--- src/rtl/core_pkg.sv ---
// rtl/core_pkg.sv - shared RV32I opcode, NOP and hazard FSM encodings
package core_pkg;

    localparam logic [6:0] OP_LOAD   = 7'b0000011;
    localparam logic [6:0] OP_OP_IMM = 7'b0010011;
    localparam logic [6:0] OP_AUIPC  = 7'b0010111;
    localparam logic [6:0] OP_STORE  = 7'b0100011;
    localparam logic [6:0] OP_OP     = 7'b0110011;
    localparam logic [6:0] OP_LUI    = 7'b0110111;
    localparam logic [6:0] OP_BRANCH = 7'b1100011;
    localparam logic [6:0] OP_JALR   = 7'b1100111;
    localparam logic [6:0] OP_JAL    = 7'b1101111;

    localparam logic [31:0] NOP_INSTR = 32'h0000_0013;

    typedef enum logic [1:0] {
        HZ_RUN      = 2'd0,
        HZ_LU_STALL = 2'd1,
        HZ_FLUSH    = 2'd2
    } hazard_state_e;

endpackage

--- src/rtl/decode_src_use.sv ---
// rtl/decode_src_use.sv - maps an instruction to its source register usage
module decode_src_use
    import core_pkg::*;
(
    input  logic [31:0] instr,
    output logic        uses_rs1,
    output logic        uses_rs2,
    output logic [4:0]  rs1,
    output logic [4:0]  rs2
);

    assign rs1 = instr[19:15];
    assign rs2 = instr[24:20];

    // LUI, AUIPC, JAL and unknown opcodes read no source register
    always_comb begin
        uses_rs1 = 1'b0;
        uses_rs2 = 1'b0;
        case (instr[6:0])
            OP_OP_IMM, OP_LOAD, OP_JALR: uses_rs1 = 1'b1;
            OP_STORE, OP_BRANCH, OP_OP: begin
                uses_rs1 = 1'b1;
                uses_rs2 = 1'b1;
            end
            default: begin
                uses_rs1 = 1'b0;
                uses_rs2 = 1'b0;
            end
        endcase
    end

endmodule

--- src/rtl/decode_hazard_ctrl.sv ---
// rtl/decode_hazard_ctrl.sv - IF/ID register with load-use, redirect and backpressure control
module decode_hazard_ctrl
    import core_pkg::*;
#(
    parameter int XLEN  = 32,
    parameter int CNT_W = 16
) (
    input  logic             clk,
    input  logic             rst,
    input  logic             if_valid,
    input  logic [31:0]      if_instr,
    input  logic [XLEN-1:0]  if_pc,
    input  logic             ex_valid,
    input  logic             ex_mem_read,
    input  logic [4:0]       ex_rd,
    input  logic             ex_redirect,
    input  logic             ex_ready,
    output logic [31:0]      id_instr,
    output logic [XLEN-1:0]  id_pc,
    output logic             id_valid,
    output logic             id_issue,
    output logic             pc_hold,
    output logic [1:0]       hazard_state,
    output logic [CNT_W-1:0] stall_cnt,
    output logic [CNT_W-1:0] flush_cnt
);

    hazard_state_e    state_q, state_d;
    logic [31:0]      id_instr_q, id_instr_d;
    logic [XLEN-1:0]  id_pc_q, id_pc_d;
    logic             id_valid_q, id_valid_d;
    logic [CNT_W-1:0] stall_cnt_q, stall_cnt_d;
    logic [CNT_W-1:0] flush_cnt_q, flush_cnt_d;

    logic       uses_rs1, uses_rs2;
    logic [4:0] rs1, rs2;
    logic       load_use;

    decode_src_use u_src_use (
        .instr    (id_instr_q),
        .uses_rs1 (uses_rs1),
        .uses_rs2 (uses_rs2),
        .rs1      (rs1),
        .rs2      (rs2)
    );

    assign load_use = id_valid_q & ex_valid & ex_mem_read & (ex_rd != 5'd0) &
                      ((uses_rs1 & (rs1 == ex_rd)) | (uses_rs2 & (rs2 == ex_rd)));

    // next-state, IF/ID update and stall/issue outputs; redirect > load-use > backpressure > advance
    always_comb begin
        state_d     = state_q;
        id_instr_d  = id_instr_q;
        id_pc_d     = id_pc_q;
        id_valid_d  = id_valid_q;
        stall_cnt_d = stall_cnt_q;
        flush_cnt_d = flush_cnt_q;
        id_issue    = 1'b0;
        pc_hold     = 1'b0;

        if (ex_redirect) begin
            // squash from any state; the wrong-path fetch is dropped next cycle in FLUSH
            id_valid_d = 1'b0;
            id_instr_d = NOP_INSTR;
            state_d    = HZ_FLUSH;
            if (flush_cnt_q != {CNT_W{1'b1}}) begin
                flush_cnt_d = flush_cnt_q + 1'b1;
            end
        end else begin
            case (state_q)
                HZ_RUN: begin
                    if (load_use) begin
                        pc_hold = 1'b1;
                        state_d = HZ_LU_STALL;
                        if (stall_cnt_q != {CNT_W{1'b1}}) begin
                            stall_cnt_d = stall_cnt_q + 1'b1;
                        end
                    end else if (!ex_ready) begin
                        pc_hold = 1'b1;
                    end else begin
                        id_issue   = id_valid_q;
                        id_instr_d = if_instr;
                        id_pc_d    = if_pc;
                        id_valid_d = if_valid;
                    end
                end
                HZ_LU_STALL: begin
                    // the load has moved to MEM and forwards, so no re-check of load-use
                    state_d = HZ_RUN;
                    if (!ex_ready) begin
                        pc_hold = 1'b1;
                    end else begin
                        id_issue   = id_valid_q;
                        id_instr_d = if_instr;
                        id_pc_d    = if_pc;
                        id_valid_d = if_valid;
                    end
                end
                HZ_FLUSH: begin
                    id_valid_d = 1'b0;
                    id_instr_d = NOP_INSTR;
                    state_d    = HZ_RUN;
                end
                default: begin
                    state_d = HZ_RUN;
                end
            endcase
        end

        if (rst) begin
            id_issue = 1'b0;
            pc_hold  = 1'b0;
        end
    end

    // state, IF/ID and counter registers
    always_ff @(posedge clk) begin
        if (rst) begin
            state_q     <= HZ_RUN;
            id_instr_q  <= NOP_INSTR;
            id_pc_q     <= '0;
            id_valid_q  <= 1'b0;
            stall_cnt_q <= '0;
            flush_cnt_q <= '0;
        end else begin
            state_q     <= state_d;
            id_instr_q  <= id_instr_d;
            id_pc_q     <= id_pc_d;
            id_valid_q  <= id_valid_d;
            stall_cnt_q <= stall_cnt_d;
            flush_cnt_q <= flush_cnt_d;
        end
    end

    assign id_instr     = id_instr_q;
    assign id_pc        = id_pc_q;
    assign id_valid     = id_valid_q;
    assign hazard_state = state_q;
    assign stall_cnt    = stall_cnt_q;
    assign flush_cnt    = flush_cnt_q;

endmodule

--- config.mk ---
export PLATFORM = asap7
export DESIGN_NAME = decode_hazard_ctrl
export DESIGN_NICKNAME = d
export VERILOG_FILES = /design/src/rtl/core_pkg.sv /design/src/rtl/decode_src_use.sv /design/src/rtl/decode_hazard_ctrl.sv
export SDC_FILE = /design/constraint.sdc
export NUM_CORES = 1
export LEC_CHECK = 0
export BUFFER_PORTS_ARGS = -buffer_cell BUFx3_ASAP7_75t_R
export CORE_MARGIN = 1.2
export CORE_UTILIZATION = 37
export CORNER = TC
export CTS_CLUSTER_DIAMETER = 8
export DETAILED_ROUTE_END_ITERATION = 8
export MAX_ROUTING_LAYER = M5
export PLACE_DENSITY_LB_ADDON = 0.08
export SETUP_SLACK_MARGIN = 50.0
export SYNTH_ARGS = -nofsm -noshare
export SYNTH_HDL_FRONTEND = slang
export SYNTH_SLANG_ARGS = --single-unit
--- constraint.sdc ---
# times in ps, capacitances in fF
create_clock -name clk -period 420 [get_ports clk]
set_input_delay 84 -clock clk [delete_from_list [all_inputs] [get_ports clk]]
set_output_delay 84 -clock clk [all_outputs]
set_load 5 [all_outputs]
Word level (Yosys, flattened, before mapping)
Index checks and enable logic that the tools add are counted.

word-level totals
  register bits = 99

cells by class
  $add $sub $neg = 2
  equal/unequal tests = 14
  mux-type cells = 24
  bitwise logic cells = 9
  reduce and logical (&&, ||, !) cells = 12

operators by type and width
  operator                                                          number
  32-bit two-way mux                                                4
  32-bit one-hot mux with 3 select lines                            1
  32-bit one-hot mux with 2 select lines                            1
  16-bit by 1-bit adder with 16-bit output (second input constant)  2
  16-bit inequality test (second input constant)                    2
  7-bit by 6-bit == test with 1-bit output (second input constant)  2
  7-bit == test (second input constant)                             2
  1-bit two-way mux                                                 12
  5-bit == test                                                     2
  7-bit by 2-bit == test with 1-bit output (second input constant)  1
  7-bit by 5-bit == test with 1-bit output (second input constant)  1
  1-bit bitwise AND                                                 6
  2-bit two-way mux                                                 3
  3-bit OR reduction                                                2
  6-bit OR reduction                                                1
  5-bit nonzero test                                                1
  1-bit one-hot mux with 2 select lines                             2
  2-bit AND reduction                                               2
  4-bit AND reduction                                               1
  3-bit inequality test (second input constant)                     1
  1-bit one-hot mux with 3 select lines                             1
  3-bit AND reduction                                               1
  3-bit nonzero test                                                1
  2-bit by 1-bit == test with 1-bit output (second input constant)  1
  other kinds (7)                                                   8

Longest topological paths before layout
  depth after elaboration = 10
  gate-level depth with buffers = 8
  depth with buffers taken out = 6

Hierarchy
From an unflattened synthesis, not the netlist that was laid out.

second synthesis, totals
  cells, all modules = 574
  area, all modules = 70.232 um^2

by module, submodules not included
  module              times used  cells an instance  area an instance (um^2)
  decode_hazard_ctrl  1           555                68.788
  decode_src_use      1           19                 1.443

Worst setup path after synthesis
Ideal clock, no wire load.

  kind = in2out
  start = input port ex_rd[2]
  end = output port id_issue
  arrival = 253.2 ps
  setup slack = 82.8 ps
  stages = 4
  buffers on the path = 0
  path through = OR5x2 AND4x2 NAND2x1 AND5x1

on the way
  cells in the longest elaborated chain, start to end = 8
  elaborated cells between the ends (all ways) = 12
  classes of those cells = eq/ne: 2; mux: 4; bitwise: 5; reduce/logical: 1

RTL lines
  what                                       RTL line                   RTL
  start, declared                            decode_hazard_ctrl.sv:15   input logic [4:0] ex_rd,
  5-bit == test                              decode_hazard_ctrl.sv:48   ((uses_rs1 & (rs1 == ex_rd)) | (uses_rs2 & (rs2 == ex_rd)));
  1-bit bitwise AND                          decode_hazard_ctrl.sv:48
  1-bit OR                                   decode_hazard_ctrl.sv:48
  1-bit bitwise AND (*)                      decode_hazard_ctrl.sv:47   assign load_use = id_valid_q & ex_valid & ex_mem_read & (ex_rd != 5'd0) &
  1-bit two-way mux (*)                      decode_hazard_ctrl.sv:72   if (load_use) begin
  1-bit one-hot mux with 2 select lines (*)  decode_hazard_ctrl.sv:70   case (state_q)
  1-bit two-way mux (*)                      decode_hazard_ctrl.sv:61   if (ex_redirect) begin
  1-bit two-way mux (*)                      decode_hazard_ctrl.sv:110  if (rst) begin
  end, declared                              decode_hazard_ctrl.sv:21   output logic id_issue,

Mark *: on every way between the ends. The rest lies on a longest branch, timed or not.

Final worst setup path
  start = register id_instr_q[6], in the netlist id_instr[6]
  end = output port id_issue

on the way
  cells in the longest elaborated chain, start to end = 10
  elaborated cells between the ends (all ways) = 18
  classes of those cells = eq/ne: 6; mux: 6; bitwise: 4; reduce/logical: 2

RTL lines
  what                                                                    RTL line                   RTL
  start, declared                                                         decode_hazard_ctrl.sv:29   logic [31:0] id_instr_q, id_instr_d;
  start signal, assigned                                                  decode_hazard_ctrl.sv:127  id_instr_q <= id_instr_d;
  7-bit by 5-bit == test with 1-bit output, or another cell as far along  decode_src_use.sv:19       case (instr[6:0])
  6-bit OR reduction (no line) or 3-bit OR reduction (tied branches)      --
  1-bit two-way mux                                                       decode_src_use.sv:19
  1-bit bitwise AND                                                       decode_hazard_ctrl.sv:48
  1-bit OR (*)                                                            decode_hazard_ctrl.sv:48
  1-bit bitwise AND (*)                                                   decode_hazard_ctrl.sv:47
  1-bit two-way mux (*)                                                   decode_hazard_ctrl.sv:72
  1-bit one-hot mux with 2 select lines (*)                               decode_hazard_ctrl.sv:70
  1-bit two-way mux (*)                                                   decode_hazard_ctrl.sv:61
  1-bit two-way mux (*)                                                   decode_hazard_ctrl.sv:110

Marked as above.

==> run_results.csv <==
group,metric,value,unit
run_status,status,"complete, no violations",
final_layout,fin_cells,833,
synth,yosys.area.top_type_share,41.4,%
cts,cts_tree,"done",
global_routing,grt_usage,9.89,%
final_layout,final_util,48.6,%
power_and_ir_drop,p_per_area,6740,nW/um^2
final_layout,regArea,28.9,sq um
cts,cts_htree_levels,3,
floorplanning,die_w,16.1,microns
global_routing,grt_pass1_vias,5306,
cts,cts-root-buf,"BUFx4",
final_layout,area_growth,28.6,%
placed_design,io_buffers,176,
routing,wl_per_cell,1.98,microns
critical_path,path_class,"flop to primary output",
synth,ys_seq_area_share,41.4,%
routing,totalWireLength,1.65,mm
critical_path,reg2reg_from,"id_instr[15]$_SDFFE_PP0P_",
sta,finalCriticalPeriod,385,ps
routing,drtIter0Drc,103,
placed_design,dp.final_hpwl,1.23,mm
synth,yosysTopAreaCell,"DFFHQNx1",
routing,top_layer_used,"M5",
synth,yosysWarnings,1,
routing,vias,5324,
power_and_ir_drop,leakage,91.9,nW
final_layout,diodes,0,
routing,m4_length,151,microns
sta,finClkSkew,4.63,ps
routing,drt-m2-wl,642,microns
final_layout,drive_above_1_share,45.0,%
critical_path,cp-startpoint,"id_instr[6]$_SDFFE_PP0P_",
floorplanning,rows,50,
sta,grt_setup_unrepaired,"yes",
critical_path,r2r_slack,75,ps
critical_path,cp_data_required_time,336,ps
synth,synth.most_common_cell,"INVx1",
sta,worst_pin_slew,146,ps
sta,slew_viol_final,0,
routing,dr_wl_m3,714,microns
synth,synth_area_leaders,"DFFHQNx1 (41%), OA211x2 (6.5%), INVx1 (6.4%)",
critical_path,crit_path_start_kind,"flop",
floorplanning,start_util,37.8,%
synth,synth_commonest_cells,"INVx1 (102), DFFHQNx1 (99), AND3x1 (44), NAND2x1 (44), AO21x1 (42)",
sta,min_period_over_period,91.6,%
routing,first_pass_iters,4,
placed_design,pre_cts_ws,33.9,ps
cts,cts_buffers,9,
final_layout,fill_cells,984,
global_routing,overflow,0,
placed_design,gp_congestion,0.596,
synth,syn_area_per_cell,0.126,sq um
final_layout,multi_input_area,33.7,sq um
sta,tns,0,ps
sta,hold_viol_final,0,
min_path,hold_path_class,"input port to flop",
cts,clk_pin_slew_worst_paths,30,ps
synth,synth_seq_cells,99,
synth,synth.distinct_cells,34,
cts,clock_path_buffers,2,
floorplanning,core,184,sq um
global_routing,grt_max_degree,59,
routing,ant_nets,0,
synth,ys.flop_type,"DFFHQNx1",
cts,cts_num_sinks,99,
routing,route.detailed.drc,0,
cts,cts_hold_buffers,0,
critical_path,critPathMaxFanout,4,
power_and_ir_drop,p_total,0.000604,W
sta,setup_ws,35.3,ps
synth,async_flop_share,0,%
sta,fmax,2600,MHz
global_routing,grt_pass1_wl,2.57,mm
cts,insertion_delay,67,ps
synth,syn_nets,631,
synth,synth_area,69.7,sq um
job,max-cap-violations,0,
critical_path,r2r-end,"stall_cnt[9]$_SDFFE_PP0P_",
power_and_ir_drop,irDropWorstVdd,1.86,mV
placed_design,placedCellCount,808,
sta,timing.slew.headroom,54.4,%
floorplanning,fp.dieArea,260,sq um
critical_path,worstPathArrival,301,ps
sta,setup_viol,0,
routing,viasPerCell,6.39,
critical_path,endpoint_kind,"primary output",
floorplanning,ios,177,
synth,syn_inst,555,
critical_path,endpoint,"id_issue",
floorplanning,die_y,16.1,microns
critical_path,ff2ff_path_depth,7,
final_layout,fin_nets,805,
[worst min-delay path by stage]
stage | startpoint | end | slack [ps] | cells after the start
final | rst | flush_cnt[7]$_SDFFE_PP0P_ | 39 | 2
after global routing | rst | stall_cnt[15]$_SDFFE_PP0P_ | 36 | 2
after CTS | rst | stall_cnt[15]$_SDFFE_PP0P_ | 37 | 2
after detailed placement | flush_cnt[15]$_SDFFE_PP0P_ | flush_cnt[14]$_SDFFE_PP0P_ | 57 | 1
after global placement | stall_cnt[9]$_SDFFE_PP0P_ | stall_cnt[9]$_SDFFE_PP0P_ | 56 | 1
after floorplan | flush_cnt[15]$_SDFFE_PP0P_ | flush_cnt[14]$_SDFFE_PP0P_ | 54 | 1
[cells by family (layout without fill, tap and decap cells)]
group	after synthesis	in the layout	synth area share, %
XOR/XNOR	21	21	5.00
AO/OA/AOI/OAI	102	102	16.2
AND/OR/NAND/NOR	199	199	26.7
buffers and inverters	134	312	10.6
flip-flops	99	99	41.4
[cell type report]
cell class / count / share of cell area (%)
clock inverters: 1 / 0.0814
multi-input cells: 322 / 37.6
flip-flops and latches: 99 / 32.2
inverters: 103 / 5.04
clock buffers: 14 / 2.65
well taps: 100 / 3.25
repair buffers: 194 / 19.1
[power by group]
group	total (W)	internal, W	switching [W]
clock network	0.000212	0.000115	0.0000966
registers	0.000295	0.000288	0.00000646
logic	0.0000975	0.0000472	0.0000503
total	0.000604	0.000451	0.000153
[placed cells by master (no fill, tap or decap), drive strengths merged, types with 6 or more instances in the layout]
master / count
AND3: 45
OR5: 12
AO21: 42
OAI21: 6
BUF: 208
AND2: 39
AND4: 7
OR3: 16
OR4: 10
XNOR2: 12
DFFHQN: 99
NAND2: 44
XOR2: 9
INV: 104
OR2: 8
NOR2: 11
OA211: 39
[metrics by stage]
stage / hold slack [ps] / cell area [sq um]
5_1_grt: 36.3 / 89.6
3_3_place_gp: 56.0 / 86.0
4_1_cts: 36.7 / 89.6
6_report: 38.7 / 89.6
3_5_place_dp: 56.9 / 86.0
2_1_floorplan: 53.7 / 69.7
[what timing repair did]
| item | CTS | global route |
|---|---|---|
| setup buffers | 10 | 0 |
| endpoints found under the setup margin | 2 | 2 |
| resized for setup | 5 | 1 |
| pin swaps | 4 | 2 |
[worst max-delay path, cell delays in order, from the launching register on]
cell and delay [ps]:
DFFHQNx1 65, OR2x2 25, AND4x2 41, AND4x2 42
NAND2x2 13, AND5x2 28, BUFx6f 20
[layer usage]
layer	track usage, %	vias up
M7	-	-
M6	-	0
M5	4.38	0
M4	3.27	118
M3	14.0	307
M2	15.9	2736
M1	-	2163
[flip-flops by register name (all words and copies together) (netlist names)]
signal        flops
flush_cnt        16
hazard_state      2
id_instr         32
id_pc            32
id_valid          1
stall_cnt        16
Power figures use the tool's default switching activity.
